`src/rtl/mul_seq.sv`:
```
// ---------------------------------------------------------------------------
// mul_seq: iterative radix-2 shift-add multiply sequencer for the
// single-cycle core. It takes both operands when decode asks for a multiply,
// works through one multiplier bit per cycle for WIDTH cycles while holding
// fetch, then returns the product, its write-back index and merged flags.
//
// Ports:
//   clk, rst      core clock, asynchronous active-high reset
//   start         multiply request, only looked at while idle
//   mul_type      00 unsigned-low, 01 unsigned-high, 10 signed-low,
//                 11 signed-high
//   set_flags     update N/Z/C/V from the product on completion
//   dest_reg      write-back register index
//   op_a, op_b    multiplicand and multiplier
//   flags_in      current {N,Z,C,V}
//   flush         abort the operation in flight
//   busy          high while running or completing
//   hold_fetch    same as busy; holds PC and selects the ucode mux
//   done          one-cycle completion pulse
//   write_en      regfile write strobe, same as done
//   result        selected product half, held until the next completion
//   result_reg    captured dest_reg, held alongside result
//   flags_out     merged {N,Z,C,V}, held alongside result
//   flags_valid   same as done
// ---------------------------------------------------------------------------
module mul_seq #(
  parameter int WIDTH      = 32,
  parameter int REG_ADDR_W = 4,
  parameter int CNT_W      = $clog2(WIDTH)
) (
  input  logic                  clk,
  input  logic                  rst,
  input  logic                  start,
  input  logic [1:0]            mul_type,
  input  logic                  set_flags,
  input  logic [REG_ADDR_W-1:0] dest_reg,
  input  logic [WIDTH-1:0]      op_a,
  input  logic [WIDTH-1:0]      op_b,
  input  logic [3:0]            flags_in,
  input  logic                  flush,
  output logic                  busy,
  output logic                  hold_fetch,
  output logic                  done,
  output logic                  write_en,
  output logic [WIDTH-1:0]      result,
  output logic [REG_ADDR_W-1:0] result_reg,
  output logic [3:0]            flags_out,
  output logic                  flags_valid
);

  localparam int PW = 2 * WIDTH;

  typedef enum logic [1:0] {
    IDLE = 2'd0,
    RUN  = 2'd1,
    DONE = 2'd2
  } MulState;

  MulState curState, nextState;

  logic [CNT_W-1:0]      count;
  logic [WIDTH-1:0]      mcand;
  logic [PW-1:0]         acc;
  logic                  negateCap;
  logic                  setFlagsCap;
  logic [1:0]            modeCap;
  logic [3:0]            flagsCap;
  logic [REG_ADDR_W-1:0] destCap;

  logic [WIDTH-1:0]      resultQ;
  logic [REG_ADDR_W-1:0] resultRegQ;
  logic [3:0]            flagsQ;

  logic                  acceptStart;
  logic                  lastStep;
  logic                  aNeg, bNeg;
  logic [WIDTH-1:0]      magA, magB;
  logic [WIDTH:0]        sumHi;
  logic [PW-1:0]         accStep;
  logic [PW-1:0]         product;
  logic [WIDTH-1:0]      lowHalf, highHalf, selResult;
  logic                  overflow;
  logic [3:0]            newFlags;

  // A request is taken only from IDLE, and a same-cycle flush wins over it.
  // lastStep marks the edge that folds in the final multiplier bit.
  assign acceptStart = (curState == IDLE) && start && !flush;
  assign lastStep    = (curState == RUN) && (count == '0) && !flush;

  // State register.
  always_ff @(posedge clk or posedge rst) begin
    if (rst) begin
      curState <= IDLE;
    end else begin
      curState <= nextState;
    end
  end

  // Next-state logic: IDLE -> RUN on an accepted start, RUN -> DONE once the
  // counter has reached zero, DONE always falls back to IDLE. Flush from RUN
  // abandons the operation; from DONE it ends up in IDLE as well.
  always_comb begin
    nextState = curState;
    unique case (curState)
      IDLE: if (acceptStart) nextState = RUN;
      RUN: begin
        if (flush)              nextState = IDLE;
        else if (count == '0)   nextState = DONE;
      end
      DONE:    nextState = IDLE;
      default: nextState = IDLE;
    endcase
  end

  // Operand magnitudes and one shift-add step. Operands are multiplied as
  // unsigned magnitudes; the most-negative value maps to 2^(WIDTH-1), which
  // still fits in WIDTH unsigned bits. The accumulator keeps the partial
  // product in its upper half and the unconsumed multiplier bits in its lower
  // half, so each step adds into the top and shifts everything right by one.
  always_comb begin
    aNeg     = mul_type[1] & op_a[WIDTH-1];
    bNeg     = mul_type[1] & op_b[WIDTH-1];
    magA     = aNeg ? (~op_a + WIDTH'(1)) : op_a;
    magB     = bNeg ? (~op_b + WIDTH'(1)) : op_b;
    sumHi    = {1'b0, acc[PW-1:WIDTH]} + (acc[0] ? {1'b0, mcand} : '0);
    accStep  = {sumHi, acc[WIDTH-1:1]};
    product  = negateCap ? (~accStep + PW'(1)) : accStep;
    lowHalf  = product[WIDTH-1:0];
    highHalf = product[PW-1:WIDTH];
  end

  // Result selection and flag merge. Low modes report whether the discarded
  // high half carried information: for unsigned any set bit, for signed
  // anything other than the sign extension of the low half. High modes keep
  // the incoming C/V.
  always_comb begin
    selResult = modeCap[0] ? highHalf : lowHalf;
    overflow  = modeCap[1] ? (highHalf != {WIDTH{lowHalf[WIDTH-1]}})
                           : (highHalf != '0);
    newFlags  = flagsCap;
    if (setFlagsCap) begin
      newFlags[3] = selResult[WIDTH-1];
      newFlags[2] = (selResult == '0);
      if (!modeCap[0]) begin
        newFlags[1] = overflow;
        newFlags[0] = overflow;
      end
    end
  end

  // Operand capture and the iteration datapath. The counter stops at zero
  // rather than wrapping.
  always_ff @(posedge clk or posedge rst) begin
    if (rst) begin
      count       <= '0;
      mcand       <= '0;
      acc         <= '0;
      negateCap   <= 1'b0;
      setFlagsCap <= 1'b0;
      modeCap     <= 2'b00;
      flagsCap    <= 4'b0000;
      destCap     <= '0;
    end else if (acceptStart) begin
      count       <= CNT_W'(WIDTH - 1);
      mcand       <= magA;
      acc         <= {{WIDTH{1'b0}}, magB};
      negateCap   <= aNeg ^ bNeg;
      setFlagsCap <= set_flags;
      modeCap     <= mul_type;
      flagsCap    <= flags_in;
      destCap     <= dest_reg;
    end else if (curState == RUN) begin
      acc <= accStep;
      if (count != '0) begin
        count <= count - CNT_W'(1);
      end
    end
  end

  // Visible results are loaded on the edge entering DONE and then held until
  // the next completion, so execute/regfile see stable values during DONE.
  always_ff @(posedge clk or posedge rst) begin
    if (rst) begin
      resultQ    <= '0;
      resultRegQ <= '0;
      flagsQ     <= 4'b0000;
    end else if (lastStep) begin
      resultQ    <= selResult;
      resultRegQ <= destCap;
      flagsQ     <= newFlags;
    end
  end

  // A flush arriving during DONE masks that cycle's pulse combinationally.
  assign busy        = (curState != IDLE);
  assign hold_fetch  = busy;
  assign done        = (curState == DONE) && !flush;
  assign write_en    = done;
  assign flags_valid = done;
  assign result      = resultQ;
  assign result_reg  = resultRegQ;
  assign flags_out   = flagsQ;

endmodule

```
`config.mk`:
```
export PLATFORM = ihp-sg13g2
export DESIGN_NAME = mul_seq
export DESIGN_NICKNAME = d
export VERILOG_FILES = /design/src/rtl/mul_seq.sv
export SDC_FILE = /design/constraint.sdc
export NUM_CORES = 1
export LEC_CHECK = 0
export ABC_CLOCK_PERIOD_IN_PS = 3700
export BUFFER_PORTS_ARGS = -buffer_cell sg13g2_buf_2
export CAP_MARGIN = 20
export CORE_MARGIN = 25
export CORE_UTILIZATION = 32
export CTS_CLUSTER_DIAMETER = 80
export CTS_CLUSTER_SIZE = 8
export DETAILED_ROUTE_END_ITERATION = 8
export GPL_TIMING_DRIVEN = 0
export SETUP_SLACK_MARGIN = 0.02
export SKIP_CTS_REPAIR_TIMING = 1
export SLEW_MARGIN = 15
export SYNTH_ARGS = -nofsm -noshare
export SYNTH_HDL_FRONTEND = slang
export SYNTH_SLANG_ARGS = --single-unit
```
`constraint.sdc`:
```
create_clock -name clk -period 3.7 [get_ports clk]
set_input_delay 0.555 -clock clk [delete_from_list [all_inputs] [get_ports clk]]
set_output_delay 0.555 -clock clk [all_outputs]
set_load 0.02 [all_outputs]
```
==> After elaboration in Yosys (flattened, before gate mapping) <==
Index checks and enable logic that the tools add are counted.
{ "totals": {"register_bits": 155, "inputBits": 79, "out_inout_bits": 45, "wordCells": 61} }
{ "op_classes": {"add_sub_neg": 5, "eq_ne": 5, "mux": 17, "n_bitwise": 6, "n_reduce_logical": 16} }
{ "ops": {"columns": ["cell", "count"], "rows": [
  ["2-to-1 mux 64 bit", 3],
  ["2-to-1 mux 32 bit", 4],
  ["adder 32 x 1 -> 32 bit (second input constant)", 2],
  ["adder 64 x 1 -> 64 bit (second input constant)", 1],
  ["inverter 32 bit", 2],
  ["inverter 64 bit", 1],
  ["adder 32 x 32 -> 33 bit", 1],
  ["logical NOT 32 bit", 1],
  ["!= test 32 bit", 1],
  ["nonzero test 32 bit", 1],
  ["2-to-1 mux 5 bit", 3],
  ["2-to-1 mux 2 bit", 4],
  ["nonzero test 2 bit", 3],
  ["logical AND 1 bit", 5],
  ["logical NOT 5 bit", 1],
  ["nonzero test 5 bit", 1],
  ["subtractor 5 x 1 -> 5 bit (second input constant)", 1],
  ["2-to-1 mux 4 bit", 1],
  ["one-hot mux 2 bit (2 select lines)", 1],
  ["AND reduction 2 bit", 2],
  ["!= test 3 bit (second input constant)", 1],
  ["AND 1 bit", 2],
  ["equality test 2 x 1 -> 1 bit (second input constant)", 1],
  ["equality test 2 bit (second input constant)", 1],
  ["5 further kinds", 5]
]} }

==> Depth between registers and ports, before layout <==
Gate-level depths: netlist of run 1.
{ "depth": {"word_depth": 9, "ltp_mapped": 23, "mapped_depth_nobuf": 15} }

==> Least setup slack after synthesis of run 1 <==
Ideal clock, no wire load.
{ "synth_timing": {"kind": "in2reg", "startpoint": "input port op_b[0]", "endpoint": "register acc[31]", "setup_time_ns": 0.139, "arrival_ns": 2.841, "slack_ns": 0.720, "cell_stages": 20, "path_cell_list": "buf_2 nor4_2 nand4_1 nor4_2 nand3b_1 buf_1 nor4_1 nand2b_1 nor2_1 nand2b_1 or2_1 buf_1 or4_1 buf_1 or3_1 buf_1 nor4_1 nor2b_1 o21ai_1 a221oi_1"} }
{ "synth_between": {"elab_chain_cells": 4} }
{ "synth_rtl": {"columns": ["element", "line", "source"], "rows": [
  ["from (decl)", "38", "input logic [WIDTH-1:0] op_b,"],
  ["inverter 32 bit", "124", "magB = bNeg ? (~op_b + WIDTH'(1)) : op_b;"],
  ["adder 32 x 1 -> 32 bit", "124", null],
  ["2-to-1 mux 32 bit", "124", null],
  ["2-to-1 mux 64 bit", "163", "end else if (acceptStart) begin"],
  ["to (signal assigned)", "166", "acc <= {{WIDTH{1'b0}}, magB};"],
  ["to (signal assigned)", "173", "acc <= accStep;"],
  ["to (decl)", "63", "logic [PW-1:0] acc;"]
]} }
Every way passes these cells.
A chain may end at the register's enable or synchronous reset.

==> Worst setup path in the final report of run 1 <==
{ "layout_timing": {"startpoint": "register acc[0]", "endpoint": "register flagsQ[1] (netlist: flags_out[1])"} }
{ "layout_between": {"elab_chain_cells": 9, "word_cells_on_any_way": 10, "classes_between": "2 x add/sub; 1 x eq/ne; 5 x mux; 1 x bitwise; 1 x reduce/logical"} }
{ "layout_rtl": {"columns": ["element", "line", "source"], "rows": [
  ["2-to-1 mux 32 bit *", "125", "sumHi = {1'b0, acc[PW-1:WIDTH]} + (acc[0] ? {1'b0, mcand} : '0);"],
  ["adder 32 x 32 -> 33 bit *", "125", null],
  ["inverter 64 bit", "127", "product = negateCap ? (~accStep + PW'(1)) : accStep;"],
  ["adder 64 x 1 -> 64 bit", "127", null],
  ["2-to-1 mux 64 bit *", "127", null],
  ["!= test 32 bit / nonzero test 32 bit (equally long branches)", "138, 139", null],
  ["2-to-1 mux 1 bit *", "138", "overflow = modeCap[1] ? (highHalf != {WIDTH{lowHalf[WIDTH-1]}})"],
  ["2-to-1 mux 2 bit *", "144", "if (!modeCap[0]) begin"],
  ["2-to-1 mux 4 bit *", "141", "if (setFlagsCap) begin"],
  ["to (signal assigned)", "190", "flagsQ <= newFlags;"],
  ["to (decl)", "72", "logic [3:0] flagsQ;"]
]} }
Mark *: on every way between the ends. The rest lies on a longest branch, timed or not.

==> impl_metrics.toml, run 1 <==
[pwr]
fin_total_pwr_uw = 9570
p_leak_uw = 3.22
ir_drop_v = 0.00930
power_density_mw_per_mm2 = 312

[global_routing]
busiest_layer = "Metal2"
grt_use_metal3_pct = 12.5
overflow = 0
grtUsageTotal_pct = 8.52
grt_util_metal4_pct = 0.811
metal2_usage_pct = 21.8
grt_pass1_vias = 15100
grt_max_degree = 17
antenna_found_initial = 0
grt_pass1_wl_um = 110000

[logic_synthesis]
synth.top_cell.area_share_pct = 29.3
syn_area_per_cell_um2 = 12.8
yosysWarnings = 1
synth_comb_area_leader = "simple AND/OR/NAND/NOR gates"
yosys_most_used_dff = "dfrbpq_1"
synth_area_mm2 = 0.0259
synth_area_leader_cell = "dfrbpq_1"
synthMuxAreaShare_pct = 4.42
synth-xor-area-share_pct = 10.1
syn-num-nets = 2094
seq_area_frac_synth_pct = 29.3
synth_cells = 2015
yosys.cell_types.count = 35
yosys-top-cells-area = "dfrbpq_1 29%, o21ai_1 8.3%, nand2_1 6.9%"
synth-seq-cells = 155
synth-simple-area-share_pct = 28.4
synth-compound-area-share_pct = 16.9

[setup_path]
path_class = "reg -> reg"
crit_path_frequent_cell = "buf_8"
crit_arrival_ps = 3740
cp-end-kind = "register"
critPathMaxStageDelay_ps = 200
cp_top_family = "buffers and inverters"
crit_path_start_kind = "register"
crit_cells = 29
required_ps = 3890
cp_num_buf_inv = 18
r2r_setup_slack_ps = 150
critPathMaxFanout = 8
crit_path_top_delay_cell = "dfrbpq_2"
r2r_cells = 29

[sta]
drv_slew = 0
fmax_mhz = 281
clock-skew-final_ps = 29.1
hold_ws_ps = 277
worst_pin_slew_ps = 416
relSlewSlack_pct = 83.4
hold_viol = 0
timing.final.crit_period_ps = 3550
final.period_utilization_pct = 96.0
drv_fanout = 1
setup_viol = 0

[floorplanning]
die_h_um = 334
well_tap_count = 0
initial_core_util_pct = 32.6
ios = 124
core_area_mm2 = 0.0794
rows = 74
die_area_mm2 = 0.112
die_x_um = 334

[place]
dp.cells = 2267
port_buffers = 112
place_congestion = 0.521
dp_hpwl_um = 60200

[status]
failed_checks = "max-fanout violations"
status = "finished with violations"

[route]
antenna_left = 0
drt-pass1-iter-count = 5
remaining_drc_errors = 0
vias = 15800
drt_iter0_drc = 1292
wirelength_um = 73600
vias_per_cell = 6.70
wl_per_cell_um = 31.3

[cells_and_area]
fill_cells = 5104
drive_gt1_share_pct = 13.2
largest_reg_flops = 64
multi_input_comb_area_mm2 = 0.0156
register_area_mm2 = 0.00760
nets = 2429
final_cells = 2353
syn2layout_area_growth_pct = 18.5
n_antenna_cell = 0

[cts]
htree_levels = 5
clkTransAtPathRegs_ps = 20
clk_latency_ps = 310
clock_sinks = 155
root_buffer = "buf_16"
cts_tree = "built"
cts_made_buffers = 49
cts_buffer_depth = 3

[flow_run]
maxCapViolCount = 0

[min_path]
worst_hold_path.num_cells = 2
min_path_type = "reg -> reg"
-- cell families after synthesis --
group / Yosys count
DFF: 155
AOI/OAI and AO/OA: 443
buffers and inverters: 343
muxes: 63
and+or+nand+nor: 831
xor gates and xnor gates: 180
-- stage by stage --
| step | setup TNS, ps | setup slack (ps) | area [um^2] | utilization [%] |
|---|---|---|---|---|
| 5_1_grt | -2.89 | -2.89 | 30700 | 38.7 |
| 2_1_floorplan | 0 | 298 | 25900 | - |
| 3_5_place_dp | -18350 | -1420 | 27900 | 35.2 |
| 3_3_place_gp | -128860 | -939 | 26900 | 33.9 |
| 6_report | 0 | 146 | 30700 | 38.7 |
| 4_1_cts | -17510 | -1360 | 30200 | 38.0 |
-- final timing paths --
path | startpoint | end
setup reg to reg | acc[0] | flags_out[1]
setup / recovery | acc[0] | flags_out[1]
hold / removal | result[12] | result[12]
hold reg to reg | result[12] | result[12]
max in group asynchronous | rst | result[26]
min in group asynchronous | rst | result[23]
-- report_power, final --
group	internal, uW	switching, uW	total, uW
clock	1920	724	2650
sequential	2750	85.3	2830
combinational	1600	2490	4090
-- cell usage in the layout, fill, tap and decap left out, drive strengths merged --
master / instances
or4: 16
nor2b: 17
nand2: 247
xnor2: 103
buf: 608
inv: 73
nand2b: 37
mux2: 63
nor3: 78
and4: 10
nor2: 152
a221oi: 35
dfrbpq: 155
nand4: 26
a22oi: 41
o21ai: 236
nand3: 76
or2: 35
nor4: 38
or3: 12
nand3b: 11
a21oi: 106
a21o: 25
xor2: 77
and2: 62
and3: 14
-- Yosys cell counts, drive strengths merged, types with 38 or more instances --
cell	count
a21oi	106
a22oi	41
and2	62
buf	275
dfrbpq	155
inv	68
mux2	63
nand2	247
nand3	76
nor2	152
nor3	78
nor4	38
o21ai	236
xnor2	103
xor2	77
-- tightest hold or removal path, cell delays in order (launching register included) --
cell and delay [ps]:
dfrbpq_1 170, nand2_1 30, o21ai_1 40
-- area by class of cell --
type | count | area share, %
timing repair buffer | 287 | 8.06
multi-input combinational | 1517 | 50.7
clock buffer | 49 | 7.25
sequential | 155 | 24.8
buffer | 272 | 7.92
inverter | 68 | 1.21
clock inverter | 5 | 0.0887
-- routing by layer --
layer   wire [um]  up-vias
Metal1          -     7604
Metal2      36900     7364
Metal3      30300      787
Metal4       6380        4
Metal5          8        -
No activity file was read; power rests on OpenSTA's default activity.
==> run 2, diff against run 1 <==
RECOVER_POWER = 100   (was not set)
TNS_END_PERCENT = 30   (was not set)
==> impl_metrics.toml, run 2 (same netlist as run 1, synthesis figures left out) <==
[sta]
drv_fanout = 1
relSlewSlack_pct = 83.4
fmax_mhz = 277
timing.final.crit_period_ps = 3610
drv_slew = 0
hold_viol = 0
worst_pin_slew_ps = 415
hold_ws_ps = 276
setup_viol = 0
final.period_utilization_pct = 97.4
clock-skew-final_ps = 25.7

[setup_path]
crit_path_start_kind = "register"
r2r_setup_slack_ps = 90
regToRegEndpoint = "flags_out[1]"
rr_startpoint = "acc[0]"
cp-end-kind = "register"
required_ps = 3890
r2r_cells = 29
critPathMaxStageDelay_ps = 200
critPathMaxFanout = 8
crit_path_frequent_cell = "buf_8"
crit_path_top_delay_cell = "dfrbpq_2"
path_class = "reg -> reg"
crit_arrival_ps = 3790

[floorplanning]
core_area_mm2 = 0.0794
rows = 74
die_area_mm2 = 0.112
well_tap_count = 0
die_x_um = 334
die_h_um = 334
ios = 124
initial_core_util_pct = 32.6

[cells_and_area]
design_area_mm2 = 0.0305
final_cells = 2353
drive_gt1_share_pct = 10.5
nets = 2429
n_antenna_cell = 0
largest_reg_flops = 64
final_common_cell = "buf_1"
syn2layout_area_growth_pct = 17.9
final_cell_mix = "386 x buf_1, 246 x nand2_1, 236 x o21ai_1, 154 x dfrbpq_1, 151 x nor2_1"

[cts]
cts_buffer_depth = 3
htree_levels = 5
clkTransAtPathRegs_ps = 20
root_buffer = "buf_16"
cts_made_buffers = 49
cts_tree = "built"
clock_sinks = 155
clk_latency_ps = 310

[route]
wl_metal2_um = 36900
remaining_drc_errors = 0
vias_per_cell = 6.69
antenna_left = 0
vias = 15700
wirelength_um = 73600
drt-pass1-iter-count = 5
routed-wl-metal4_um = 6310
wl_metal3_um = 30400
drt_iter0_drc = 1287
wl_per_cell_um = 31.3

[status]
failed_checks = "max-fanout violations"
status = "finished with violations"

[min_path]
min_to = "result[12]"
hold_path.startpoint = "result[12]"
min_path_type = "reg -> reg"
worst_hold_path.num_cells = 2

[global_routing]
grt_pass1_vias = 15100
overflow = 0
grtUsageTotal_pct = 8.52
antenna_found_initial = 0
grt_pass1_wl_um = 110000
grt_max_degree = 17

[place]
dpl_cell_area_mm2 = 0.0279
dp_hpwl_um = 60200
place_congestion = 0.521
port_buffers = 112
dp.cells = 2267

[pwr]
ir_drop_v = 0.0107
power_density_mw_per_mm2 = 314
p_leak_uw = 3.22

[flow_run]
maxCapViolCount = 0
run 2: worst max path at each step:
stage                     startpoint      endpoint  slack [ps]
final                         acc[0]  flags_out[1]          90
after global routing          acc[0]  flags_out[0]         -40
after CTS                     acc[0]  flags_out[0]       -1360
after detailed placement      acc[0]  flags_out[0]       -1420
after global placement           rst    result[15]        -940
after floorplan                  rst        acc[0]         300
run 2: layer usage:
layer   up-vias  share of wire (%)  track usage [%]
Metal4       12                8.6            0.811
Metal3      764                 41             12.5
Metal5        -              0.034                0
Metal1     7595                  -                -
Metal2     7377                 50             21.8
run 2: worst max-delay path: cells and delay by family (launching register included):
family / cells / cell delay [ps]
AO/OA/AOI/OAI: 2 / 260
XOR/XNOR: 3 / 490
buffers and inverters: 18 / 1900
flip-flops: 1 / 200
AND/OR/NAND/NOR: 6 / 660
run 2: layout make-up:
cell class	count	area (um^2)
fill	5137	48800
buffer	272	2380
clock inverter	5	27.2
multi-input combinational	1517	15500
sequential	155	7600
timing repair buffer	287	2390
clock buffer	49	2220
inverter	68	370
run 2: where the power goes:
group	switching [uW]	internal, uW	total (uW)
Clock	724	1920	2650
Sequential	85.6	2750	2830
Combinational	2500	1590	4080
Total	3310	6250	9560
run 2: per-stage QoR:
stage | setup TNS [ps] | util, % | total power (uW) | worst slack, ps
floorplan | 0 | - | 5530 | 298
global placement | -128860 | 33.9 | 6450 | -939
detailed placement | -18350 | 35.2 | 6640 | -1420
CTS | -17510 | 38.0 | 9310 | -1360
global route | -67.5 | 38.4 | 10100 | -35.4
finish | 0 | 38.4 | 9560 | 94.9
==> run 3, diff against run 2 <==
CORE_UTILIZATION = 53   (was 32)
PLACE_DENSITY = 0.72   (was not set)
==> impl_metrics.toml, run 3 (same netlist as run 1, synthesis figures left out) <==
[sta]
fmax_mhz = 277
fin_tns_setup_ps = 0
drv_slew = 0
setup_viol = 0
relSlewSlack_pct = 80.2
worst_pin_slew_ps = 496
final.period_utilization_pct = 97.5
hold_viol = 0
timing.final.crit_period_ps = 3610
clock-skew-final_ps = 15.5
drv_fanout = 1

[place]
port_buffers = 112
dp_hpwl_um = 57300
place_congestion = 0.520

[route]
wl_per_cell_um = 30.3
drt_iter0_drc = 1242
vias = 15600
antenna_left = 0
drt-pass1-iter-count = 5
wirelength_um = 71200
vias_per_cell = 6.66
remaining_drc_errors = 0

[cts]
root_buffer = "buf_8"
cts_made_buffers = 49
clkTransAtPathRegs_ps = 30
htree_levels = 5
cts_tree = "built"
clk_latency_ps = 380
clock_sinks = 155
cts_buffer_depth = 3

[status]
failed_checks = "max-fanout violations"
status = "finished with violations"

[floorplanning]
rows = 58
core_area_mm2 = 0.0483
die_x_um = 271
die_h_um = 271
ios = 124
initial_core_util_pct = 53.6
well_tap_count = 0
die_area_mm2 = 0.0734

[setup_path]
crit_path_start_kind = "register"
r2r_cells = 30
critPathMaxFanout = 8
cp-end-kind = "register"
crit_arrival_ps = 3870
required_ps = 3960
critPathMaxStageDelay_ps = 250
rr_startpoint = "acc[0]"
regToRegEndpoint = "flags_out[0]"
crit_path_top_delay_cell = "nor4_2"
path_class = "reg -> reg"
crit_path_frequent_cell = "buf_8"
r2r_setup_slack_ps = 90

[flow_run]
maxCapViolCount = 0

[cells_and_area]
final_cell_mix = "382 x buf_1, 246 x nand2_1, 236 x o21ai_1, 154 x dfrbpq_1, 152 x nor2_1"
nets = 2425
fill_cells = 2710
syn2layout_area_growth_pct = 14.8
drive_gt1_share_pct = 10.3
final_common_cell = "buf_1"
n_antenna_cell = 0
largest_reg_flops = 64

[global_routing]
antenna_found_initial = 0
grt_max_degree = 17
overflow = 0
grt_pass1_wl_um = 106000
grtUsageTotal_pct = 12.4
grt_pass1_vias = 14700

[min_path]
min_to = "result[25]"
hold_path.startpoint = "result[25]"
min_path_type = "reg -> reg"
worst_hold_path.num_cells = 2

[pwr]
fin_total_pwr_uw = 8780
p_leak_uw = 1.31
power_density_mw_per_mm2 = 296
ir_drop_v = 0.0141
[run 3: cell count changes in the layout (fill, tap and decap cells not counted), sizes merged]
| cell | delta |
|---|---|
| buf | -4 |
[run 3: final cells by class]
class / instances / area [um^2] / area share, %
clock buffer: 49 / 1500 / 5.06
timing repair buffer: 282 / 2340 / 7.88
clock inverter: 5 / 27.2 / 0.0916
multi-input combinational: 1517 / 15500 / 52.1
buffer: 273 / 2400 / 8.06
sequential: 155 / 7600 / 25.6
inverter: 68 / 370 / 1.25
[run 3: stage by stage]
step                cell area (um^2)  worst slack, ps  util, %  cells  hold WS, ps
finish                         29700             91.2     61.5   2349          281
CTS                            29400            -1560     61.0   2322          282
global route                   29700            -37.6     61.5   2349          299
floorplan                      25900              298        -   2015          279
detailed placement             27900            -1530     57.8   2268          275
global placement               26900             -929     55.7   2127          274
[run 3: worst max-delay path by stage]
stage | from | end | slack [ps] | cells after the start
4_1_cts | acc[0] | flags_out[0] | -1560 | 28
2_1_floorplan | rst | acc[0] | 300 | 1
5_1_grt | acc[0] | flags_out[0] | -40 | 30
3_5_place_dp | acc[0] | flags_out[0] | -1530 | 28
6_report | acc[0] | flags_out[0] | 90 | 30
3_3_place_gp | rst | result_reg[3] | -930 | 2
[run 3: worst max-delay path: cells and delay by family (launching register included)]
family                    cells  cell delay, ps
buffers and inverters        19            1830
and+or+nand+nor               6             740
xor gates and xnor gates      3             480
AOI/OAI and AO/OA             2             250
DFF                           1             190
[run 3: routing by layer]
metal / routed length, um / vias to the layer above / global-route usage, %
Metal1: - / 7564 / -
Metal3: 31400 / 829 / 19.8
Metal2: 33800 / 7215 / 30.0
Metal4: 5790 / 31 / 0.912
Metal5: 252 / - / 0.189
[run 3: report_power, final]
group / internal (uW) / total [uW] / switching, uW
Sequential: 2740 / 2820 / 78.4
Clock: 1290 / 1920 / 631
Combinational: 1580 / 4040 / 2470
Total: 5610 / 8780 / 3180
